[src/rtl/neuron_mac.sv]
// ----------------------------------------------------------------------------
// neuron_mac
//   Serial multiply-accumulate neuron. A start pulse loads a signed bias, then
//   N_INPUTS (activation, weight) pairs arrive over a valid/ready stream and
//   their products are added to the bias. The finished ACC_W-bit signed sum
//   is held on a valid/ready output until the downstream Activation stage
//   takes it.
//
//   Build option:
//     NEURON_MAC_SATURATE_EN  defined   -> every add clamps to the ACC_W
//                                          signed range, and later terms add
//                                          to the clamped value
//                             undefined -> plain two's-complement wrap
// ----------------------------------------------------------------------------
module neuron_mac #(
    parameter int N_INPUTS = 4,
    parameter int X_W      = 5,
    parameter int W_W      = 5,
    parameter int ACC_W    = 12
) (
    input  logic             clk,
    input  logic             rst_n,
    input  logic             start,
    input  logic [ACC_W-1:0] bias,
    input  logic             in_valid,
    output logic             in_ready,
    input  logic [X_W-1:0]   x_in,
    input  logic [W_W-1:0]   w_in,
    output logic             out_valid,
    input  logic             out_ready,
    output logic [ACC_W-1:0] acc_out,
    output logic             busy
);

    localparam int CNT_W  = $clog2(N_INPUTS + 1);
    // The activation gets a zero sign bit, so the exact product needs
    // X_W + 1 + W_W bits.
    localparam int PROD_W = X_W + 1 + W_W;

    localparam logic [CNT_W-1:0] LAST_BEAT = CNT_W'(N_INPUTS - 1);

    typedef enum logic [1:0] {
        IDLE  = 2'd0,
        ACCUM = 2'd1,
        DONE  = 2'd2
    } state_t;

    state_t                   state;
    state_t                   state_nxt;
    logic signed [ACC_W-1:0]  acc;
    logic signed [ACC_W-1:0]  acc_nxt;
    logic [CNT_W-1:0]         cnt;
    logic [CNT_W-1:0]         cnt_nxt;
    logic signed [PROD_W-1:0] prod;
    logic signed [ACC_W-1:0]  acc_sum;
    logic                     beat;

    // Adds one sign-extended product to the running sum, either clamping
    // at the signed limits or wrapping modulo 2^ACC_W.
    function automatic logic signed [ACC_W-1:0] acc_add(
        input logic signed [ACC_W-1:0]  a,
        input logic signed [PROD_W-1:0] p
    );
`ifdef NEURON_MAC_SATURATE_EN
        logic signed [ACC_W:0] s;
        s = (ACC_W+1)'(a) + (ACC_W+1)'(p);
        // The two top bits disagree only when the true sum left the
        // ACC_W range; the top bit then gives the direction.
        if (s[ACC_W] != s[ACC_W-1]) begin
            return s[ACC_W] ? {1'b1, {(ACC_W-1){1'b0}}}
                            : {1'b0, {(ACC_W-1){1'b1}}};
        end
        return s[ACC_W-1:0];
`else
        return a + ACC_W'(p);
`endif
    endfunction

    // Signed product of the zero-extended activation and the weight.
    assign prod    = PROD_W'($signed({1'b0, x_in})) * PROD_W'($signed(w_in));
    assign acc_sum = acc_add(acc, prod);

    // One pair is consumed on every handshake while accumulating.
    assign beat = in_valid && (state == ACCUM);

    // Outputs decode directly from registered state, so an async reset
    // clears them immediately.
    assign in_ready  = (state == ACCUM);
    assign out_valid = (state == DONE);
    assign busy      = (state != IDLE);
    assign acc_out   = acc;

    // Next-state, accumulator and counter update.
    always_comb begin
        // NOTE: every signal driven here gets a default first, so no path
        // leaves one unassigned and no latch is inferred.
        state_nxt = state;
        acc_nxt   = acc;
        cnt_nxt   = cnt;
        unique case (state)
            IDLE: begin
                if (start) begin
                    acc_nxt   = bias;
                    cnt_nxt   = '0;
                    state_nxt = ACCUM;
                end
            end
            ACCUM: begin
                if (beat) begin
                    acc_nxt = acc_sum;
                    cnt_nxt = cnt + CNT_W'(1);
                    if (cnt == LAST_BEAT) begin
                        state_nxt = DONE;
                    end
                end
            end
            DONE: begin
                // The result leaves on out_ready; a simultaneous start
                // begins the next evaluation without an idle cycle.
                if (out_ready) begin
                    if (start) begin
                        acc_nxt   = bias;
                        cnt_nxt   = '0;
                        state_nxt = ACCUM;
                    end else begin
                        state_nxt = IDLE;
                    end
                end
            end
            default: begin
                state_nxt = IDLE;
            end
        endcase
    end

    // State, accumulator and beat counter registers.
    always_ff @(posedge clk or negedge rst_n) begin
        // NOTE: sequential state uses non-blocking assignments so every
        // register samples the pre-edge values of its inputs.
        if (!rst_n) begin
            state <= IDLE;
            acc   <= '0;
            cnt   <= '0;
        end else begin
            state <= state_nxt;
            acc   <= acc_nxt;
            cnt   <= cnt_nxt;
        end
    end

endmodule

[config.mk]
export PLATFORM = ihp-sg13g2
export DESIGN_NAME = neuron_mac
export DESIGN_NICKNAME = d
export VERILOG_FILES = /design/src/rtl/neuron_mac.sv
export SDC_FILE = /design/constraint.sdc
export NUM_CORES = 1
export LEC_CHECK = 0
export ABC_AREA = 1
export ABC_CLOCK_PERIOD_IN_PS = 2000
export BUFFER_PORTS_ARGS = -buffer_cell sg13g2_buf_2
export CORE_ASPECT_RATIO = 1.4
export CORE_MARGIN = 24
export CORE_UTILIZATION = 35
export DETAILED_ROUTE_END_ITERATION = 16
export GPL_TIMING_DRIVEN = 0
export HOLD_SLACK_MARGIN = 0.12
export SLEW_MARGIN = 25
export SYNTH_ARGS = -nofsm -noshare
export SYNTH_HDL_FRONTEND = slang
export SYNTH_SLANG_ARGS = --single-unit
[constraint.sdc]
create_clock -name clk -period 2 [get_ports clk]
set_input_delay 0.1 -clock clk [delete_from_list [all_inputs] [get_ports clk]]
set_output_delay 0.1 -clock clk [all_outputs]
set_load 0.05 [all_outputs]
==> results of run 1 <==
[layout by cell type, fill, tap and decap left out]
cell type and n:
a21oi_1 14, xor2_1 14, nor2_2 4, dlygate4sd3_1 5, a22oi_1 7, dfrbpq_2 2
dfrbpq_1 15, and2_2 2, buf_16 2, o21ai_1 25, buf_8 3, or2_1 1
inv_1 44, xnor2_1 38, nor2b_2 2, a21o_1 9, nand2_2 27, inv_2 4
nor3_2 1, nand2b_1 7, nor3_1 2, nand2b_2 1, and2_1 5, nand3_1 24
nand2_1 43, buf_1 53, inv_8 1, buf_4 10, buf_2 34, a21oi_2 1
nor2b_1 4, nor2_1 21
[layout make-up]
| class | count | area share [%] |
|---|---|---|
| timing repair buffer | 99 | 20.5 |
| inverter | 46 | 5.65 |
| multi-input combinational | 252 | 54.0 |
| clock inverter | 3 | 0.341 |
| sequential | 17 | 17.5 |
| clock buffer | 5 | 1.52 |
| buffer | 3 | 0.606 |
[worst max-delay path: stages]
cell and delay [ps]:
buf_4 80, nand2_2 60, o21ai_1 110, xnor2_1 140, buf_2 110, buf_1 60
nand2_1 60, nand3_1 80, nand3_1 120, buf_1 100, and2_2 90, xor2_1 120
xor2_1 120, o21ai_1 130, nand2_1 100, nand2_2 50, nand2_2 50, nand2_2 50
buf_1 80, buf_1 70, buf_1 70, xnor2_1 90, a21o_1 120, o21ai_1 50
[registers in the layout, summed over array words and instances (netlist names)]
signal,cells
state,2
cnt,3
acc_out,12
[cell families (layout without fill, tap and decap cells)]
| group | Yosys count | in the layout | synth area share [%] |
|---|---|---|---|
| AOI/OAI and AO/OA | 56 | 56 | 15.3 |
| DFF | 17 | 17 | 23.0 |
| xor gates and xnor gates | 52 | 52 | 20.9 |
| and+or+nand+nor | 144 | 144 | 32.8 |
| buffers and inverters | 49 | 156 | 7.93 |
[metrics by stage]
stage | total power [mW] | TNS, ps | setup WS (ps)
2_1_floorplan | 2.35 | -121 | -71.3
3_3_place_gp | 2.71 | -1570 | -426
3_5_place_dp | 2.75 | -1640 | -455
4_1_cts | 3.15 | -686 | -149
5_1_grt | 3.52 | -1550 | -378
6_report | 3.24 | -570 | -159
[final timing paths]
check	startpoint	end	slack, ps	depth (start not counted)
max	w_in[0]	acc_out[8]	-160	24
min	bias[2]	acc_out[2]	130	3
max reg2reg	acc_out[3]	acc_out[8]	-150	23
min reg2reg	cnt[0]	cnt[0]	310	2
max in group asynchronous	rst_n	acc_out[4]	1230	3
min in group asynchronous	rst_n	acc_out[8]	460	2
[routing by layer]
metal   routed length, um  global-route usage [%]  share of wire (%)
Metal5                  0                       0                  0
Metal4                157                       0                1.8
Metal3               3520                    8.05                 41
Metal2               4840                    12.7                 57
[report_power, final]
| part | internal, mW | total (mW) | switching [mW] |
|---|---|---|---|
| clock network | 0.0965 | 0.189 | 0.0925 |
| registers | 0.704 | 0.785 | 0.0805 |
| logic | 0.964 | 2.26 | 1.30 |
| total | 1.77 | 3.24 | 1.47 |
[timing repair]
action | in CTS | in global routing
cloned | 0 | 0
resized for setup | 13 | 30
endpoints found under the hold margin | 5 | 0
setup buffers | 26 | 29
setup endpoints to repair | 4 | 6
pin swaps | 17 | 36
hold buffers | 5 | 0
==> impl_results.md, run 1 <==
- Synth Flop Type: dfrbpq_1
- CTS sink cnt: 17
- Yosys warnings: 1
- Post-route cell area: 0.00479 mm^2
- Final setup viols: 4
- Hpwl dp: 6.49 mm
- Fin cells: 425
- PortBufs: 41
- Area Overhead vs Synth: 32.5%
- Vias in the first global route: 2246
- Critical Path RT: 2070 ps
- Drt first pass iters: 4
- Kind of critical path: primary input to register
- Worst Setup End Kind: register
- Critical path arrival: 2230 ps
- Die X: 134 um
- Grt ovf: 0
- Filler cells: 647
- Register area: 836 um^2
- Post-synth top area share: 23.0%
- HP Class: primary input to register
- Relative slew slack: 88.4%
- Hold Slack: 129 ps
- DRT iter0 DRCs: 110
- Core Region: 0.0100 mm^2
- Element type at the critical path start: primary input
- Final Hold Fails: 0
- Tap cells: 0
- First-pass GRT wire length: 13.1 mm
- Slew Viols, Final: 0
- Pin count of the biggest net entering global routing: 9
- Worst-skew pair later-pin latency: 190 ps
- Drt via density: 5.26
- Final core utilization: 47.8%
- Die Area: 0.0225 mm^2
- Worst-Margin Slew: 292 ps
- Num CTS Buffers: 5
- H-Tree Depth: 2
- DRC viols: 0
- Flop and latch count out of synthesis: 17
- Seq/Total Area, Yosys: 23.0%
- Worst vdd ir: 9240 uV
- N_diodes: 0
- Initial Util: 36.1%
- WL/cell: 20.0 um
- Routed Antenna Nets: 0
- Syn Std Cell Area: 0.00361 mm^2
- Clk root buf: buf_4
- Placed cells: 365
- Cell Area, Placed: 0.00404 mm^2
- Status: finished, violations left
- Area contributors post-synth: dfrbpq_1 (23%), xnor2_1 (15%), nand2_1 (12%)
- Clock Path Buffers: 2
- GRT Overall Usage: 5.06%
- Net Count, Synth: 345
- Initial antenna violation count: 0
- Share of cells above drive strength 1: 22.1%
- Final period util: 108%
- PnR worst setup slack: -159 ps
- Clock-pin slew on the worst setup and hold paths: 40 ps
- Static Leak: 349 nW
- Synth cell count leaders: nand2_1 (58), inv_1 (44), xnor2_1 (38)
- Ports: 42
- Skew final: 4.98 ps
- Via count: 2237
- RSZ-0062 raised after global routing: true
- Max FO, Critical Path: 5
- Final Routed Wirelength: 8.51 mm
- Max-fanout violation count: 0
- CTS tree: done
- Tmin final: 2160 ps
- Synth Instances: 318
- Synth unique cells: 23
- Most common cell in the synthesized netlist: nand2_1
- Failing checks: setup timing
- Synth area leader: dfrbpq_1
- Syn avg cell area: 11.4 um^2
- Fmax: 463 MHz
- Power Density: 676 mW/mm^2
- Final nets: 451
- Gpl congestion: 0.531
- FP Rows: 31
- Die height: 168 um
- Multi-input gate area: 0.00258 mm^2
- Max Cap Viol: 0
Note: power is estimated with default switching activity, not from simulation.
==> run 2, diff against run 1 <==
SETUP_SLACK_MARGIN = 0.02   (was default)
==> run 2 against run 1 <==
Compared with the run above:
- the run still ends with setup timing unresolved
- hold slack about the same
- setup slack got worse by 0.79 ps
- first-iteration DRC count increased by 2.7%
- die area unchanged
- cell area about the same
- register-to-register slack about the same
- clock skew about the same
- combinational power about the same
- critical path depth unchanged
- non-clock buffer count unchanged
- power about the same
- critical path type unchanged
- sequential share of layout area about the same
==> impl_results.md, run 2 (synthesized netlist as in run 1, its figures left out) <==
- Multi-input gate area: 0.00258 mm^2
- Die Area: 0.0225 mm^2
- Initial antenna violation count: 0
- Hpwl dp: 6.49 mm
- Post-route cell area: 0.00479 mm^2
- CTS tree: done
- GRT Overall Usage: 5.06%
- DRC viols: 0
- Worst-skew pair later-pin latency: 190 ps
- Element type at the critical path start: primary input
- Gpl congestion: 0.531
- Kind of critical path: primary input to register
- Fin cells: 425
- RSZ-0062 raised after global routing: true
- Status: finished, violations left
- Relative slew slack: 88.4%
- Failing checks: setup timing
- Fin Setup TNS: -574 ps
- WL/cell: 20.0 um
- First-pass GRT wire length: 13.1 mm
- Clock Path Buffers: 2
- Final Routed Wirelength: 8.51 mm
- Cell Area, Placed: 0.00404 mm^2
- Most frequent cells in the layout: buf_1 (52), inv_1 (44), nand2_1 (43)
- Die X: 134 um
- Filler cells: 648
- GR Util Metal2: 12.7%
- Vias in the first global route: 2246
- GR Util Metal4: 0%
- Pin count of the biggest net entering global routing: 9
- Fmax: 463 MHz
- Clk root buf: buf_4
- Die height: 168 um
- Most common library cell in the layout ignoring fill and taps: buf_1
- Final setup viols: 4
- Metal3 Usage GRT: 8.05%
- Ports: 42
- Final nets: 451
- Final Hold Fails: 0
- Drt first pass iters: 4
- Total Power: 3.24 mW
- Worst vdd ir: 8570 uV
- Share of cells above drive strength 1: 22.4%
- Drt via density: 5.27
- Placed cells: 365
- CTS sink cnt: 17
- Grt ovf: 0
- HP Class: primary input to register
- Critical Path RT: 2070 ps
- Num CTS Buffers: 5
- CP dominant cell by count: buf_1
- Area Overhead vs Synth: 32.5%
- PortBufs: 41
- CP max stage cell: xnor2_1
- GRT Max-Usage Layer: Metal2
- Hold Slack: 128 ps
- Clock-pin slew on the worst setup and hold paths: 40 ps
- Static Leak: 349 nW
- Worst-Margin Slew: 292 ps
- Max Cap Viol: 0
- H-Tree Depth: 2
- DRT iter0 DRCs: 113
- Final period util: 108%
- FP Rows: 31
- Register area: 836 um^2
- Routed Antenna Nets: 0
- PnR worst setup slack: -160 ps
- Worst Setup End Kind: register
- Via count: 2240
- Cell breakdown of the critical path: buf_4 > nand2_2 > o21ai_1 > xnor2_1 > buf_2 > buf_1 > nand2_1 > nand3_1 > nand3_1 > buf_1 > and2_2 > xor2_1 > xor2_1 > o21ai_1 > nand2_1 > nand2_2 > nand2_2 > nand2_2 > buf_1 > buf_1 > buf_1 > xnor2_1 > a21o_1 > o21ai_1
- Slew Viols, Final: 0
- Power Density: 676 mW/mm^2
- Tmin final: 2160 ps
- Core Region: 0.0100 mm^2
- Max-fanout violation count: 0
- Critical path arrival: 2230 ps
- Max FO, Critical Path: 5
- Initial Util: 36.1%
- CP peak stage delay: 140 ps
- N_diodes: 0
- Tap cells: 0
- Skew final: 5.00 ps
- Largest register FFs: 12
run 2: cell count changes in the layout (fill, tap and decap cells not counted):
cell	before	now
buf_1	53	52
buf_2	34	35
run 2: cell type report:
cell class	instances	area share [%]
Buffer	3	0.606
Clock buffer	5	1.52
Clock inverter	3	0.341
Inverter	46	5.64
Multi-Input combinational cell	252	53.9
Sequential cell	17	17.5
Timing Repair Buffer	99	20.5
run 2: power breakdown:
group	internal, mW	total, mW	switching [mW]
Sequential	0.704	0.785	0.0806
Clock	0.0965	0.189	0.0927
Combinational	0.969	2.26	1.30
Total	1.77	3.24	1.47
run 2: per-layer routing:
layer	up-vias	wire length (um)
Metal1	1233	-
Metal2	969	4820
Metal3	38	3520
Metal4	0	166
Metal5	-	0
run 2: stage by stage:
step	worst slack (ps)	utilization, %
final	-160	47.8
after global routing	-378	47.8
after CTS	-149	44.8
after detailed placement	-455	40.3
after global placement	-426	39.9
after floorplan	-71.3	-
run 2: worst paths after layout:
path | endpoint | slack (ps) | start | cells past startpoint
setup / recovery | acc_out[8] | -160 | w_in[0] | 24
hold / removal | acc_out[2] | 130 | bias[2] | 3
setup reg to reg | acc_out[8] | -150 | acc_out[3] | 23
hold reg to reg | cnt[0] | 310 | cnt[0] | 2
max in group asynchronous | acc_out[4] | 1240 | rst_n | 3
min in group asynchronous | acc_out[8] | 460 | rst_n | 2
run 2: repair_timing:
item                       4_1_cts  5_1_grt
setup buffers                   26       29
resized for setup               13       31
setup endpoints to repair        4        6
pin swaps                       17       36
hold buffers                     5        0
gates cloned                     0        0
hold endpoints to repair         5        0
run 2: worst max-delay path: cells and delay by family:
family          cells  cell delay [ps]
simple gates        9              650
xor+xnor            4              470
compound gates      4              410
buf+inv             7              570
==> run 3, diff against run 2 <==
CTS_BUF_LIST = sg13g2_buf_8   (was default)
==> run 3 against run 2 <==
Compared with the run above:
- the run still ends with setup timing unresolved
- critical path depth grew 6
- flip-flop and latch count stayed put
- core utilization is 0.74 points lower
- sequential share of layout area is 0.28 points higher
- largest cell class unchanged
- highest routed layer unchanged
==> impl_results.md, run 3 (synthesized netlist as in run 1, its figures left out) <==
- Status: finished, violations left
- Failing checks: setup timing
- PortBufs: 41
- Final Hold Fails: 0
- CP peak stage delay: 160 ps
- DRC viols: 0
- Share of cells above drive strength 1: 21.8%
- Tap cells: 0
- Pin count of the biggest net entering global routing: 9
- Most frequent cells in the layout: buf_1 (50), inv_1 (44), nand2_1 (44)
- Grt ovf: 0
- Critical path arrival: 2230 ps
- HP Class: primary input to async pin
- Routed Antenna Nets: 0
- Die X: 134 um
- Most common library cell in the layout ignoring fill and taps: buf_1
- Slew Viols, Final: 0
- Max FO, Critical Path: 5
- Initial antenna violation count: 0
- Ports: 42
- Max-fanout violation count: 0
- Instance count on the critical path: 30
- Final period util: 110%
- Relative slew slack: 87.7%
- Vias in the first global route: 2212
- Worst Setup End Kind: register
- Final setup viols: 4
- Die height: 168 um
- N_diodes: 0
- Area Overhead vs Synth: 30.5%
- CP max stage cell: xnor2_1
- Worst vdd ir: 9450 uV
- Worst-skew pair later-pin latency: 140 ps
- Worst-Margin Slew: 308 ps
- WL/cell: 20.3 um
- Reg2Reg Depth: 26
- R2r setup slk: -180 ps
- Reg2reg start: acc_out[3]
- CTS sink cnt: 17
- PnR worst setup slack: -208 ps
- Clk root buf: buf_8
- Clock Path Buffers: 2
- Skew final: 2.47 ps
- Largest register FFs: 12
- Hold bufs inserted after CTS: 0
- Power Density: 702 mW/mm^2
- Critical Path RT: 2020 ps
- Static Leak: 352 nW
- Initial Util: 36.1%
- Top Family by Delay on Critical Path: simple AND/OR/NAND/NOR gates
- Element type at the critical path start: primary input
- CTS tree: done
- Gpl congestion: 0.531
- Critical path destination: acc_out[11]
- Fmax: 453 MHz
- Die Area: 0.0225 mm^2
- Drt via density: 5.26
- DRT iter0 DRCs: 143
- Setup crit start: x_in[1]
- RSZ-0062 raised after global routing: true
- Clock-pin slew on the worst setup and hold paths: 30 ps
- Crit path buf inv count: 3
- Final Routed Wirelength: 8.48 mm
- First-pass GRT wire length: 13.0 mm
- Final nets: 444
- Tmin final: 2210 ps
- Total Power: 3.31 mW
- Via count: 2199
- FF-to-FF End: acc_out[11]
- H-Tree Depth: 2
- Core Region: 0.0100 mm^2
- FP Rows: 31
- Hpwl dp: 6.49 mm
- Max Cap Viol: 0
- GRT Overall Usage: 5.04%
- DP Worst Slack: -455 ps
- Drt first pass iters: 4
- CP dominant cell by count: nand2_2
- Kind of critical path: primary input to register
- Num CTS Buffers: 5
run 3: cell count changes in the layout (fill, tap and decap cells not counted), sizes merged:
cell	previous run	this run
buf	102	100
dlygate4sd3	5	0
run 3: how the worst min path moves through the flow:
stage | from | endpoint | slack, ps | cells after the start
2_1_floorplan | rst_n | acc_out[0] | 200 | 0
3_3_place_gp | cnt[0] | cnt[0] | 290 | 2
3_5_place_dp | rst_n | acc_out[8] | 290 | 1
4_1_cts | rst_n | acc_out[8] | 140 | 1
5_1_grt | rst_n | acc_out[8] | 140 | 1
6_report | rst_n | acc_out[8] | 150 | 1
run 3: final cells by class:
class	instances	area (um^2)
Buffer	3	29.0
Timing Repair Buffer	92	875
Sequential cell	17	836
Multi-Input combinational cell	252	2570
Fill cell	657	5300
Inverter	46	270
Clock buffer	5	118
Clock inverter	3	16.3
run 3: timing repair:
item / in CTS / in global routing
gates resized for setup: 11 / 27
endpoints found under the setup margin: 5 / 7
pin swaps: 15 / 41
setup buffers: 24 / 30
run 3: stage by stage:
stage | TNS, ps | instance area [um^2] | cells | util [%] | hold WS (ps)
3_5_place_dp | -1640 | 4040 | 365 | 40.3 | 292
4_1_cts | -917 | 4420 | 396 | 44.1 | 139
2_1_floorplan | -121 | 3620 | 318 | - | 197
6_report | -724 | 4720 | 418 | 47.1 | 146
5_1_grt | -1760 | 4720 | 418 | 47.1 | 141
3_3_place_gp | -1570 | 4000 | 359 | 39.9 | 293
run 3: layer usage:
| metal | global-route usage [%] | wire length, um |
|---|---|---|
| Metal2 | 12.7 | 4840 |
| Metal3 | 7.96 | 3540 |
| Metal4 | 0 | 103 |
| Metal5 | 0 | 0 |
run 3: power breakdown:
group	internal (mW)	total, mW	switching, mW
Sequential	0.706	0.791	0.0850
Combinational	0.941	2.22	1.28
Clock	0.189	0.300	0.111
run 3: worst reg2reg max path, delay by kind of cell, from the launching register on:
family / cells / stage delay, ps
AOI/OAI and AO/OA: 1 / 130
DFF: 1 / 200
buffers and inverters: 2 / 90
xor gates and xnor gates: 4 / 510
and+or+nand+nor: 19 / 1130
